$ cat config.mk
export PLATFORM = ihp-sg13g2
export DESIGN_NAME = dsp_result_collector
export DESIGN_NICKNAME = d
export VERILOG_FILES = /design/src/rtl/dsp_pkg.sv /design/src/rtl/sync_fifo_core.sv /design/src/rtl/dsp_result_collector.sv
export SDC_FILE = /design/constraint.sdc
export NUM_CORES = 1
export LEC_CHECK = 0
export ABC_AREA = 1
export BUFFER_PORTS_ARGS = -buffer_cell sg13g2_buf_2
export CORE_MARGIN = 20
export CORE_UTILIZATION = 58
export DETAILED_ROUTE_END_ITERATION = 6
export PLACE_DENSITY = 0.83
export SETUP_SLACK_MARGIN = 0.05
export SLEW_MARGIN = 20
export SYNTH_ARGS = -nofsm -noshare
export SYNTH_HDL_FRONTEND = slang
export SYNTH_HIERARCHICAL = 1
export SYNTH_SLANG_ARGS = --single-unit
$ cat constraint.sdc
create_clock -name clk -period 4.6 [get_ports clk]
set_clock_uncertainty 0.05 [all_clocks]
set_input_delay 0.69 -clock clk [delete_from_list [all_inputs] [get_ports clk]]
set_output_delay 0.69 -clock clk [all_outputs]
set_load 0.01 [all_outputs]
$ cat src/rtl/dsp_pkg.sv
// Shared definitions for the DSP output-side collector: default widths,
// the legal latency range and the pointer-width helper.
package dsp_pkg;

  localparam int PW_DEFAULT = 48;
  localparam int LAT_MIN    = 0;
  localparam int LAT_MAX    = 4;

  // Number of address bits needed to index n entries (n >= 1).
  function automatic int clog2(input int n);
    int r;
    r = 0;
    while ((1 << r) < n) r++;
    return r;
  endfunction

endpackage

$ cat src/rtl/sync_fifo_core.sv
// Result storage: power-of-two register FIFO with extended pointers.
// Full/empty come from the pointer MSB compare.
module sync_fifo_core
  import dsp_pkg::*;
#(
  parameter int PW    = PW_DEFAULT,
  parameter int DEPTH = 4
) (
  input  logic                      clk,
  input  logic                      rst,
  input  logic                      wr_en,
  input  logic [PW-1:0]             wr_data,
  input  logic                      rd_en,
  output logic [PW-1:0]             rd_data,
  output logic                      full,
  output logic [clog2(DEPTH):0]     count
);

  localparam int AW = clog2(DEPTH);

  logic [PW-1:0] mem [DEPTH];
  logic [AW:0]   wr_ptr;
  logic [AW:0]   rd_ptr;

  assign full    = (wr_ptr[AW] != rd_ptr[AW]) && (wr_ptr[AW-1:0] == rd_ptr[AW-1:0]);
  assign count   = wr_ptr - rd_ptr;
  assign rd_data = mem[rd_ptr[AW-1:0]];

  always_ff @(posedge clk or posedge rst) begin
    if (rst) begin
      wr_ptr <= '0;
      rd_ptr <= '0;
      for (int i = 0; i < DEPTH; i++) mem[i] <= '0;
    end else begin
      if (wr_en) begin
        mem[wr_ptr[AW-1:0]] <= wr_data;
        wr_ptr              <= wr_ptr + 1'b1;
      end
      // A read of an empty FIFO is ignored so the pointers never cross.
      if (rd_en && (count != '0)) rd_ptr <= rd_ptr + 1'b1;
    end
  end

endmodule

$ cat src/rtl/dsp_result_collector.sv
// Tracks accepted operand sets through the DSP latency and captures the
// matching P result; credits reserve a FIFO slot at acceptance time.
module dsp_result_collector
  import dsp_pkg::*;
#(
  parameter int PW    = PW_DEFAULT,
  parameter int LAT   = 2,
  parameter int DEPTH = 4,
  parameter int CW    = 5
) (
  input  logic          clk,
  input  logic          rst,
  input  logic          in_valid,
  output logic          in_ready,
  input  logic [PW-1:0] dsp_p,
  output logic          out_valid,
  input  logic          out_ready,
  output logic [PW-1:0] out_data,
  output logic [CW-1:0] occupancy,
  output logic          overflow
);

  localparam int AW = clog2(DEPTH);

  // Handshakes: a transfer happens on a cycle where valid & ready are both
  // high at the rising edge; ready never depends on the same-side valid.
  logic          accept;
  logic          pop;
  logic          cap;
  logic          wr_en;
  logic          fifo_full;
  logic [AW:0]   fifo_count;
  logic [CW-1:0] occ_q;
  logic          ovf_q;

  assign in_ready  = (occ_q < CW'(DEPTH));
  assign accept    = in_valid & in_ready;
  assign out_valid = (fifo_count != '0);
  assign pop       = out_valid & out_ready;
  assign occupancy = occ_q;
  assign overflow  = ovf_q;

  generate
    if (LAT == 0) begin : g_lat0
      assign cap = accept;
    end else begin : g_pipe
      logic [LAT-1:0] track_q;
      always_ff @(posedge clk or posedge rst) begin
        if (rst) begin
          track_q <= '0;
        end else begin
          track_q[0] <= accept;
          for (int i = 1; i < LAT; i++) track_q[i] <= track_q[i-1];
        end
      end
      assign cap = track_q[LAT-1];
    end
  endgenerate

  // A full FIFO can still take a capture when the head leaves this cycle.
  assign wr_en = cap & (~fifo_full | pop);

  always_ff @(posedge clk or posedge rst) begin
    if (rst) begin
      occ_q <= '0;
      ovf_q <= 1'b0;
    end else begin
      occ_q <= occ_q + CW'(accept) - CW'(pop);
      if (cap && fifo_full && !pop) ovf_q <= 1'b1;
    end
  end

  sync_fifo_core #(
    .PW    (PW),
    .DEPTH (DEPTH)
  ) u_fifo (
    .clk     (clk),
    .rst     (rst),
    .wr_en   (wr_en),
    .wr_data (dsp_p),
    .rd_en   (pop),
    .rd_data (out_data),
    .full    (fifo_full),
    .count   (fifo_count)
  );

endmodule
* After elaboration in Yosys (flattened, before gate mapping)
Index checks and enable logic that the tools add are counted.
** Cells by class
- Add/sub/neg operators :: 5
- Order comparisons :: 4
- Equal/unequal tests :: 2
- Muxes and demuxes :: 6
- Bitwise gates (word level) :: 7
- Reductions and logical operators :: 7
** Operator list (count)
- $bwmux W192 :: 1
- $mux W48 :: 3
- $bmux W48 S2 :: 1
- $demux W48 S2 :: 1
- $add A3 B1 Y3 const B :: 2
- $ge A3 B3 Y1 const B :: 2
- $not A2 Y3 :: 2
- $add A5 B1 Y5 :: 1
- $logic_and A1 B1 Y1 :: 5
- $lt A5 B3 Y1 const B :: 1
- $sub A5 B1 Y5 :: 1
- $and A1 B1 Y1 :: 3
- $lt A3 B1 Y1 const B :: 1
- $reduce_bool A3 Y1 :: 1
- $sub A3 B3 Y3 :: 1
- $eq A2 B2 Y1 :: 1
- $logic_not A1 Y1 :: 1
- $ne A1 B1 Y1 :: 1
- $not A1 Y1 :: 1
- $or A1 B1 Y1 :: 1
** Word-level totals
- Bits in registers :: 206
- Input port bits :: 52
- Output and inout bits :: 56
- Word-level logic and storage cells :: 40

* Logic depth before layout (Yosys ltp)
Gate-level depths: netlist of run 1.
- Depth after elaboration :: 6
- Mapped depth :: 15
- Depth with buffers taken out :: 13

* By module
Netlist of run 1, hierarchy kept.
** Modules (own cells, without submodules)
- sync_fifo_core :: times used 1, cells an instance 935, area each 15930.4 sq um, sequential area each 9699.8 sq um
- dsp_result_collector :: times used 1, cells an instance 50, area each 763.9 sq um, sequential area each 391.9 sq um

* Least setup slack after synthesis of run 1
OpenSTA, ideal clock, no wires.
- Path kind :: reg-to-reg
- Start :: register u_fifo.rd_ptr[1]
- End :: register u_fifo.wr_ptr[1]
- Arrival time :: 1.473 ns
- Slack :: 2.951 ns
- Stages on the path, launching flop included :: 16
- Buffers on the path :: 4
- Clock period less this slack :: 1.649 ns
- Cells stage by stage :: dfrbpq_1 > buf_8 > xnor2_1 > a21oi_1 > xnor2_1 > nor2_1 > nand2_1 > nand2_1 > a21oi_1 > inv_1 > nor2_1 > nand2_1 > buf_4 > buf_4 > buf_4 > nand3_1
** On the way
- Longest elaborated chain between the ends :: 5
- Elaborated cells on any way between the ends :: 8
- Classes of those cells :: add/sub: 1; eq/ne: 1; bitwise: 4; reduce/logical: 2
** RTL lines
- start: declaration :: RTL line sync_fifo_core.sv:23 : logic [AW:0] rd_ptr;
- start signal: assignment :: RTL line sync_fifo_core.sv:40 : if (rd_en && (count != '0)) rd_ptr <= rd_ptr + 1'b1;
- $sub A3 B3 Y3 :: RTL line sync_fifo_core.sv:26 : assign count = wr_ptr - rd_ptr;
- named net fifo_count[2] :: RTL line dsp_result_collector.sv:32 : logic [AW:0] fifo_count;
- $reduce_bool A3 Y1 :: RTL line dsp_result_collector.sv:38 : assign out_valid = (fifo_count != '0);
- named net out_valid :: RTL line dsp_result_collector.sv:16 : output logic out_valid,
- $and A1 B1 Y1 :: RTL line dsp_result_collector.sv:39 : assign pop = out_valid & out_ready;
- $or A1 B1 Y1 :: RTL line dsp_result_collector.sv:61 : assign wr_en = cap & (~fifo_full | pop);
- $and A1 B1 Y1 :: RTL line dsp_result_collector.sv:61
- named net wr_en :: RTL line dsp_result_collector.sv:30 : logic wr_en;
- end signal: assignment :: RTL line sync_fifo_core.sv:37 : wr_ptr <= wr_ptr + 1'b1;
- end: declaration :: RTL line sync_fifo_core.sv:22 : logic [AW:0] wr_ptr;
The timed path passes the listed nets, and every way through them passes these cells.
A chain may end at the register's enable or synchronous reset.

* Worst setup path after layout of run 1
- Start :: register u_fifo.rd_ptr[0]
- End :: output out_data[12]
** On the way
- Longest elaborated chain between the ends :: 4
** RTL lines
- $not A2 Y3 (implied by the code) :: RTL line sync_fifo_core.sv:27 : assign rd_data = mem[rd_ptr[AW-1:0]];
- $bmux W48 S2 :: RTL line sync_fifo_core.sv:27
- $mux W48 (implied by the code) (2 in a row) :: RTL line sync_fifo_core.sv:27
- end: declaration :: RTL line dsp_result_collector.sv:18 : output logic [PW-1:0] out_data,
Every way passes these cells. The select of a mux whose other input is x is not followed.

==> results of run 1 <==
==> final timing paths <==
| path | from | endpoint | slack [ns] | cells past startpoint |
|---|---|---|---|---|
| setup reg to reg | u_fifo/rd_ptr[0] | u_fifo/mem[17] | 2.03 | 15 |
| min in group asynchronous | rst | occupancy[0] | 0.73 | 2 |
| max in group asynchronous | rst | u_fifo/mem[15] | 2.60 | 7 |
| setup / recovery | u_fifo/rd_ptr[0] | out_data[12] | 1.95 | 8 |
| hold reg to reg | g_pipe.track_q[0] | g_pipe.track_q[1] | 0.15 | 0 |
| hold / removal | g_pipe.track_q[0] | g_pipe.track_q[1] | 0.15 | 0 |
==> logic make-up after synthesis <==
| group | count (synthesis) |
|---|---|
| AO/OA/AOI/OAI | 339 |
| AND/OR/NAND/NOR | 288 |
| flip-flops | 206 |
| buffers and inverters | 136 |
| XOR/XNOR | 16 |
==> registers in the layout, indices dropped and copies added (netlist names) <==
name and flops:
overflow 1, u_fifo/wr_ptr 3, u_fifo/mem 192, u_fifo/rd_ptr 3, occupancy 5, g_pipe.track_q 2
==> routing by layer <==
layer   vias to the layer above  wire [microns]  GRT usage, %
Metal1                     3848               -             -
Metal2                     3550           16850         24.28
Metal3                      206           13810         14.59
Metal4                        0            1059        0.1909
Metal5                        -               0             0
==> cell usage after synthesis, types with 2 or more instances <==
master / instances / area, sq um
buf_4: 17 / 246.8
xor2_1: 6 / 87.09
nor2_2: 2 / 21.77
buf_8: 2 / 47.17
xnor2_1: 10 / 145.2
nand2b_1: 3 / 27.22
dfrbpq_1: 206 / 10090
a21oi_1: 3 / 27.22
nand3_1: 12 / 108.9
inv_2: 2 / 14.52
nand2_1: 215 / 1560
buf_1: 32 / 232.2
nor2_1: 52 / 377.4
o21ai_1: 288 / 2613
buf_2: 21 / 190.5
inv_1: 62 / 337.5
a22oi_1: 48 / 520.7
==> metrics by stage <==
| stage | hold slack, ns | instance area (sq um) | total power, W | util (%) | setup WS, ns |
|---|---|---|---|---|---|
| after global placement | 0.1345 | 17870 | 0.005451 | 63.42 | 2.306 |
| after global routing | 0.1488 | 19270 | 0.007336 | 68.37 | 1.802 |
| after detailed placement | 0.1414 | 17870 | 0.005529 | 63.42 | 2.127 |
| after CTS | 0.1481 | 19270 | 0.007015 | 68.37 | 1.952 |
| after floorplan | 0.1336 | 16700 | 0.004885 | - | 0.2950 |
| final | 0.1485 | 19270 | 0.007001 | 68.37 | 1.950 |
==> placed cells by master (no fill, tap or decap), types with 10 or more instances in the layout <==
master,synthesis,layout
inv_1,62,62
buf_2,21,107
nor2_1,52,52
nand2_1,215,215
a22oi_1,48,48
nand3_1,12,12
buf_1,32,127
xnor2_1,10,10
dfrbpq_1,206,206
buf_16,0,28
o21ai_1,288,288
==> worst register-to-register path: cells and delay by family (launching register included) <==
kind	cells	stage delay (ns)
compound gates	2	0.22
xor+xnor	1	0.17
buf+inv	7	1.20
flops	1	0.26
simple gates	5	0.53
==> cell type report <==
class,instances,share of cell area [%]
timing repair buffer,234,9.822
multi-input combinational,643,28.73
sequential,206,52.38
inverter,64,1.827
clock inverter,1,0.03767
clock buffer,33,7.204
==> power by group <==
part	switching [W]	total, W	internal (W)
Clock	0.000502	0.00146	0.000960
Sequential	0.000294	0.00381	0.00351
Combinational	0.00104	0.00173	0.000690
==> summary.txt, run 1 <==
Critical path
  • Critical Path RT: 3.86 ns
  • Cell family with most CP delay: buffers and inverters
  • Crit path largest cell delay: roughly 0.24 ns
  • WP buf/inv: 5
  • CP startpoint kind: register
  • WP data arrival: between 1.5 and 2 ns
  • Critical path type: register to output pin
  • Critical-path cell list: buf_1 > nor2_2 > buf_1 > buf_1 > buf_1 > a22oi_1 > o21ai_1 > buf_2
  • Max FO, Critical Path: 8
  • CP most frequent cell: buf_1
  • CP max-delay cell: dfrbpq_1
  • CP endpoint kind: output pin

Placement
  • Hpwl dp: 23450 microns
  • GPL Wtd Cong: 0.5423
  • Inst Count DP: 1147
  • IO Port Bufs: 107

Floorplanning
  • Core area: between 0.02 and 0.03 sq mm
  • Die height: ~210 microns
  • Core Rows: 44
  • Width of the die: around 210 microns
  • Die area: between 0.04 and 0.05 sq mm
  • I/O pin cnt: 108
  • Initial Util: 59.25%
  • N_taps: 0

CTS
  • Resize count post-CTS: 0
  • # hold bufs at CTS: 0
  • Clock Tree Buf Depth: 3
  • CTS buffer count: 31
  • Depth of the CTS H-tree: 2
  • # Post-CTS Setup Buffers: 0
  • Clock sink count: just over 200
  • Root Buffer: buf_8
  • CTS tree: done
  • Worst skew pair latency: about 0.30 ns
  • Clock-pin slew on the worst setup and hold paths: 0.03 ns

Synthesis
  • Unique masters post-synth: 21
  • Most common flop cell mapped by yosys: dfrbpq_1
  • Synthesis Warnings: 4
  • XOR/XNOR share of the synthesized area: under 10%
  • Post-synthesis sequential area ratio: 60.45%
  • Combinational family with the most area after synthesis: compound AO/OA/AOI/OAI gates
  • FF+latch count, synth: just over 200
  • Mapped Cells: 985
  • Post-synthesis compound-gate area fraction: roughly a fifth
  • Mapped Nets: between 1000 and 1500
  • Avg Cell Area, Syn: 16.95 sq um
  • Synthesized area: 0.01670 sq mm
  • Mux cell area share after synthesis: 0%
  • Simple-gate share of the synthesized area: between 10% and 20%

STA
  • Max-slew violations: 0
  • Hold Fails Final Rpt: 0
  • Final Cycle Share: about 58%
  • Unrepaired setup endpoints after global routing: no
  • Max-fanout violation count: 0
  • Setup TNS: 0 ns
  • Period minus WS final: about 2.7 ns
  • Worst-margin pin slew: 0.2884 ns
  • Highest Clock Rate: 377.3 MHz
  • Final setup vio count: 0
  • Relative slew slack: between 80% and 90%

Final layout
  • Fillers: between 1000 and 1500
  • Share of cells above drive strength 1: roughly an eighth
  • Area Overhead vs Synth: 15.40%
  • NumNets Final: 1232
  • Register area: ~0.010 sq mm
  • Non-filler cells, final: between 1000 and 1500
  • Multi-input logic area: roughly 0.0055 sq mm
  • Antenna Diode Count: 0

Outcome
  • Status: finished, final reports clean

Detailed routing
  • Vias per inst: 6.439
  • Total Wirelength: 31710 microns
  • 1st-iter DRT viols: between 400 and 500
  • Total number of vias: about 7600
  • Remaining routing DRC violations: 0
  • Drt wl/cell: ~27 microns
  • 1st-pass router iterations: 5
  • Final ANT Viol Nets: 0

Global route
  • Initial antenna violation count: 0
  • Grt ovf: 0
  • Maximum number of pins on one net before global-route repair: 9
  • Vias in the first global route: a little under 8000
  • Tot GR Track Use: about a tenth
  • First-pass GRT wire length: a little over 50000 microns

Pwr
  • Leak pwr: about 700 nW
  • VDD IR-drop max: around 0.0047 V
  • Power per cell area: approximately 360 mW/mm^2

Min path
  • Hold Crit Class: register to register

Job
  • Max-cap viol count: 0
Power figures use the tool's default switching activity.
==> run 2, diff against run 1 <==
- CORE_UTILIZATION: 58 -> 52
- PLACE_DENSITY: 0.83 -> 0.79
- clock period: 4.6 -> 2.2 ns (I/O delays scaled with it)
==> run 2 against run 1 <==
Cell count up 1.6%. Wire length up 2.7%. Flip-flop and latch count unchanged. Critical path depth up 1. Combinational power up 110%. Global-route usage down 0.74 points. Core utilization down 5.6 points. Largest cell class unchanged. Largest power group unchanged.
==> summary.txt, run 2 (same netlist as run 1, synthesis figures left out) <==
STA
  • Setup TNS: 0 ns
  • Final setup vio count: 0
  • Hold Fails Final Rpt: 0
  • Highest Clock Rate: between 400 and 500 MHz
  • Max-slew violations: 0
  • Final Cycle Share: between 90 and 100%
  • Relative slew slack: between 80 and 90%
  • Period minus WS final: a little over 2 ns
  • Max-fanout violation count: 0
  • Unrepaired setup endpoints after global routing: no
  • Worst-margin pin slew: approximately 0.3 ns

Critical path
  • Cells on worst reg2reg path: 14
  • Max FO, Critical Path: 8
  • Critical Path RT: around 1.8 ns
  • CP startpoint kind: register
  • FF-to-FF End: u_fifo/mem[184]
  • R2R Setup Slk: 0.24 ns
  • Critical path type: register to output pin
  • WP data arrival: between 1.5 and 2 ns
  • CP endpoint kind: output pin
  • FF-to-FF Start: u_fifo/rd_ptr[1]

Detailed routing
  • Total number of vias: about 7600
  • 1st-iter DRT viols: 385
  • Remaining routing DRC violations: 0
  • 1st-pass router iterations: 4
  • Total Wirelength: about 33000 microns
  • Vias per inst: about 6.3
  • Drt wl/cell: approximately 27 microns
  • Final ANT Viol Nets: 0

Global route
  • Tot GR Track Use: roughly 8.8%
  • Maximum number of pins on one net before global-route repair: 9
  • Vias in the first global route: 7641
  • Grt ovf: 0
  • First-pass GRT wire length: around 50000 microns
  • Initial antenna violation count: 0

Final layout
  • Share of cells above drive strength 1: approximately 14%
  • Max reg flops: 192
  • NumNets Final: 1251
  • Multi-input logic area: 0.005541 sq mm
  • Fillers: between 1500 and 2000
  • Most common cell after layout, fill and taps aside: o21ai_1
  • Register area: about 0.01 sq mm
  • Non-filler cells, final: 1200
  • Area Overhead vs Synth: 16.76%
  • Largest reg by FF count: u_fifo/mem
  • Most frequent cells in the layout: 288 x o21ai_1, 215 x nand2_1, 206 x dfrbpq_1
  • Finished Cell Area: between 0.015 and 0.02 sq mm
  • Antenna Diode Count: 0

CTS
  • CTS tree: done
  • Clock-pin slew on the worst setup and hold paths: 0.03 ns
  • # hold bufs at CTS: 0
  • Root Buffer: buf_8
  • Worst skew pair latency: 0.30 ns
  • Clock Tree Buf Depth: 3
  • CTS buffer count: 31
  • Depth of the CTS H-tree: 2
  • Clock sink count: 206

Placement
  • Inst Count DP: about 1200
  • DP Area: roughly 0.018 sq mm
  • GPL Wtd Cong: around 0.51
  • Hpwl dp: 24500 microns
  • IO Port Bufs: roughly 110

Min path
  • Hold Startpoint: g_pipe.track_q[0]
  • Hold Crit Depth: 0
  • Hold endpoint: g_pipe.track_q[1]
  • Hold Crit Class: register to register

Floorplanning
  • Core Rows: 46
  • Width of the die: between 200 and 250 microns
  • I/O pin cnt: ~110
  • Initial Util: a little over half
  • Die height: approximately 220 microns
  • Die area: 0.04804 sq mm
  • N_taps: 0
  • Core area: around 0.031 sq mm

Pwr
  • Tot Pwr: 0.01471 W
  • Leak pwr: between 800 and 900 nW
  • Power per cell area: between 700 and 800 mW/mm^2
  • VDD IR-drop max: 0.01093 V

Outcome
  • Status: finished, final reports clean

Job
  • Max-cap viol count: 0
run 2: per-layer routing:
metal	vias up	share of wire, %	global-route usage (%)	wire [microns]
Metal5	-	0	0	0
Metal4	0	2.3	0.04592	735
Metal3	138	44	14.03	14490
Metal2	3536	53	21.78	17340
Metal1	3892	-	-	-
run 2: worst max-delay path by stage:
stage	startpoint	end	slack (ns)	cells after the start
3_3_place_gp	u_fifo/rd_ptr[0]	out_data[40]	0.24	9
3_5_place_dp	u_fifo/rd_ptr[1]	u_fifo/mem[183]	0.14	15
4_1_cts	u_fifo/rd_ptr[0]	out_data[40]	0.09	9
5_1_grt	u_fifo/wr_ptr[0]	u_fifo/mem[184]	0.05	14
2_1_floorplan	u_fifo/rd_ptr[1]	u_fifo/wr_ptr[1]	0.55	15
6_report	u_fifo/rd_ptr[0]	out_data[39]	0.16	9
run 2: critical path, cell delays in order (launching register included):
cell and delay, ns:
dfrbpq_1 0.18, buf_2 0.14, buf_2 0.16, nand2_1 0.15, inv_4 0.11, buf_2 0.16
buf_2 0.17, a22oi_1 0.11, o21ai_1 0.07, buf_2 0.11
run 2: metrics by stage:
stage | utilization (%) | worst slack (ns) | hold slack, ns
finish | 62.79 | 0.1631 | 0.1411
global placement | 58.15 | 0.2352 | 0.1346
detailed placement | 58.20 | 0.1370 | 0.1342
global route | 62.79 | 0.05152 | 0.1445
floorplan | - | 0.5511 | 0.1336
CTS | 62.72 | 0.08971 | 0.1414
run 2: layout make-up:
type	instances	share of cell area [%]
timing repair buffer	253	10.80
clock inverter	1	0.03723
sequential	206	51.77
inverter	64	1.852
multi-input combinational	643	28.43
clock buffer	33	7.120
run 2: timing repair:
item	in CTS	in global routing
setup buffers	0	1
setup endpoints to repair	18	160
pin swaps	0	1
cloned	0	0
resized for setup	4	5
run 2: report_power, final:
group / total (W) / switching, W / internal [W]
registers: 0.00794 / 0.000594 / 0.00734
clock network: 0.00306 / 0.00106 / 0.00201
logic: 0.00371 / 0.00222 / 0.00149
total: 0.0147 / 0.00387 / 0.0108
==> run 3, diff against run 2 <==
- CORE_UTILIZATION: 52 -> 50
- PLACE_DENSITY: 0.79 -> 0.76
==> run 3 against run 2 <==
Global-route usage is 0.46 points lower. Register-to-register slack improved by 0.02 ns. Sequential share of layout area shrank 0.19 points. Largest cell class unchanged. Critical endpoint is now out_data[0]. Design area is 0.41% higher.
==> summary.txt, run 3 (same netlist as run 1, synthesis figures left out) <==
CTS
  • CTS buffer count: 31
  • Depth of the CTS H-tree: 2
  • # hold bufs at CTS: 0
  • Clock Tree Buf Depth: 3
  • Worst skew pair latency: around 0.30 ns
  • CTS tree: done
  • Root Buffer: buf_8
  • Clock-pin slew on the worst setup and hold paths: ~0.030 ns
  • Clock sink count: just over 200

Min path
  • Hold Crit Depth: 0
  • Hold Startpoint: g_pipe.track_q[0]
  • Hold endpoint: g_pipe.track_q[1]
  • Hold Crit Class: register to register

Global route
  • Initial antenna violation count: 0
  • Maximum number of pins on one net before global-route repair: 9
  • Tot GR Track Use: around 8.3%
  • First-pass GRT wire length: between 40000 and 50000 microns
  • Grt ovf: 0
  • Vias in the first global route: 7638

STA
  • Relative slew slack: 87.49%
  • Final Cycle Share: between 90% and 100%
  • Setup TNS: 0 ns
  • Hold Fails Final Rpt: 0
  • Period minus WS final: 1.991 ns
  • Worst-margin pin slew: 0.3136 ns
  • Max-fanout violation count: 0
  • Unrepaired setup endpoints after global routing: no
  • Max-slew violations: 0
  • Highest Clock Rate: 502.2 MHz
  • Final setup vio count: 0
  • Final Worst Setup Slack: 0.2086 ns

Critical path
  • Max FO, Critical Path: 8
  • CP endpoint kind: output pin
  • FF-to-FF Start: u_fifo/wr_ptr[1]
  • CP max-delay cell: dfrbpq_2
  • Critical path type: register to output pin
  • CP most frequent cell: buf_1
  • Crit path largest cell delay: ~0.22 ns
  • Critical-path cell list: buf_2 > buf_1 > nor2_2 > buf_1 > buf_1 > a22oi_1 > o21ai_1 > buf_2
  • Cells on worst reg2reg path: 14
  • WP buf/inv: 5
  • R2R Setup Slk: 0.26 ns
  • Cell family with most CP delay: buffers and inverters
  • FF-to-FF End: u_fifo/mem[81]
  • WP data arrival: between 1.5 and 2 ns
  • CP startpoint kind: register
  • Critical Path RT: 1.82 ns

Final layout
  • Max reg flops: between 150 and 200
  • Area Overhead vs Synth: 17.24%
  • Finished Cell Area: between 0.015 and 0.02 sq mm
  • Fillers: ~1700
  • Antenna Diode Count: 0
  • Non-filler cells, final: between 1000 and 1500
  • NumNets Final: between 1000 and 1500
  • Most frequent cells in the layout: 288 x o21ai_1, 213 x nand2_1, 204 x dfrbpq_1
  • Share of cells above drive strength 1: 14.81%
  • Most common cell after layout, fill and taps aside: o21ai_1
  • Largest reg by FF count: u_fifo/mem

Placement
  • Inst Count DP: 1172
  • DP Worst Slack: between 0.04 and 0.05 ns
  • GPL Wtd Cong: slightly above 0.5
  • Hpwl dp: roughly 24000 microns
  • DP Area: approximately 0.018 sq mm
  • IO Port Bufs: roughly 110

Detailed routing
  • Routed wl Metal4: about 720 microns
  • Final ANT Viol Nets: 0
  • Remaining routing DRC violations: 0
  • Drt wl/cell: between 20 and 30 microns
  • Total number of vias: 7339
  • Metal2 wire length: 16620 microns
  • Total Wirelength: 31340 microns
  • Metal3 Wirelength: between 10000 and 15000 microns
  • 1st-iter DRT viols: 324
  • 1st-pass router iterations: 4
  • Vias per inst: 6.070

Pwr
  • Leak pwr: 930.6 nW
  • VDD IR-drop max: roughly 0.0062 V
  • Power per cell area: approximately 750 mW/mm^2
  • Tot Pwr: 0.01468 W

Floorplanning
  • Core area: between 0.03 and 0.04 sq mm
  • Initial Util: slightly above 50%
  • Die height: 222.7 microns
  • Width of the die: about 220 microns
  • N_taps: 0
  • Die area: around 0.05 sq mm
  • Core Rows: 47
  • I/O pin cnt: approximately 110

Job
  • Max-cap viol count: 0

Outcome
  • Status: finished, final reports clean
-- run 3: changes by cell type in the layout (fill, tap and decap cells not counted) --
cell,previous run,this run
buf_1,124,129
buf_2,126,129
buf_4,1,3
dfrbpq_1,206,204
dfrbpq_2,0,2
nand2_1,215,213
nand2_2,1,3
buf_8,7,6
-- run 3: cell type report --
cell class	count	area (sq um)	share of cell area (%)
Timing Repair Buffer	262	2174	11.10
Multi-Input combinational cell	643	5548	28.35
Sequential cell	206	10100	51.58
Clock inverter	1	7.258	0.03708
Inverter	64	361.1	1.845
Clock buffer	33	1388	7.091
-- run 3: power by group --
group          switching [W]  internal, W
Combinational        0.00217      0.00152
Sequential          0.000595      0.00735
Clock                0.00104      0.00201
-- run 3: repair_timing --
action,4_1_cts,5_1_grt
pin swaps,1,2
hold endpoints to repair,0,0
resized for setup,6,11
endpoints found under the setup margin,45,129
setup buffers,2,1
-- run 3: worst max-delay path by stage --
stage,slack [ns],cells past startpoint,end,from
floorplan,0.55,15,u_fifo/wr_ptr[1],u_fifo/rd_ptr[1]
global placement,0.23,9,out_data[8],u_fifo/rd_ptr[0]
detailed placement,0.05,14,u_fifo/mem[76],u_fifo/rd_ptr[1]
CTS,0.06,14,u_fifo/mem[74],u_fifo/rd_ptr[1]
global route,0.06,15,u_fifo/mem[74],u_fifo/wr_ptr[1]
finish,0.21,8,out_data[0],u_fifo/rd_ptr[0]
-- run 3: per-layer routing --
metal	vias to the layer above	part of all wire, %	track usage [%]
Metal4	0	2.3	0.2414
Metal3	120	45	13.66
Metal5	-	0	0
Metal1	3910	-	-
Metal2	3309	53	19.95
-- run 3: stage by stage --
| stage | hold slack [ns] | utilization [%] |
|---|---|---|
| global route | 0.1460 | 60.40 |
| global placement | 0.1345 | 55.85 |
| detailed placement | 0.1372 | 55.90 |
| CTS | 0.1443 | 60.30 |
| finish | 0.1436 | 60.40 |
| floorplan | 0.1336 | - |
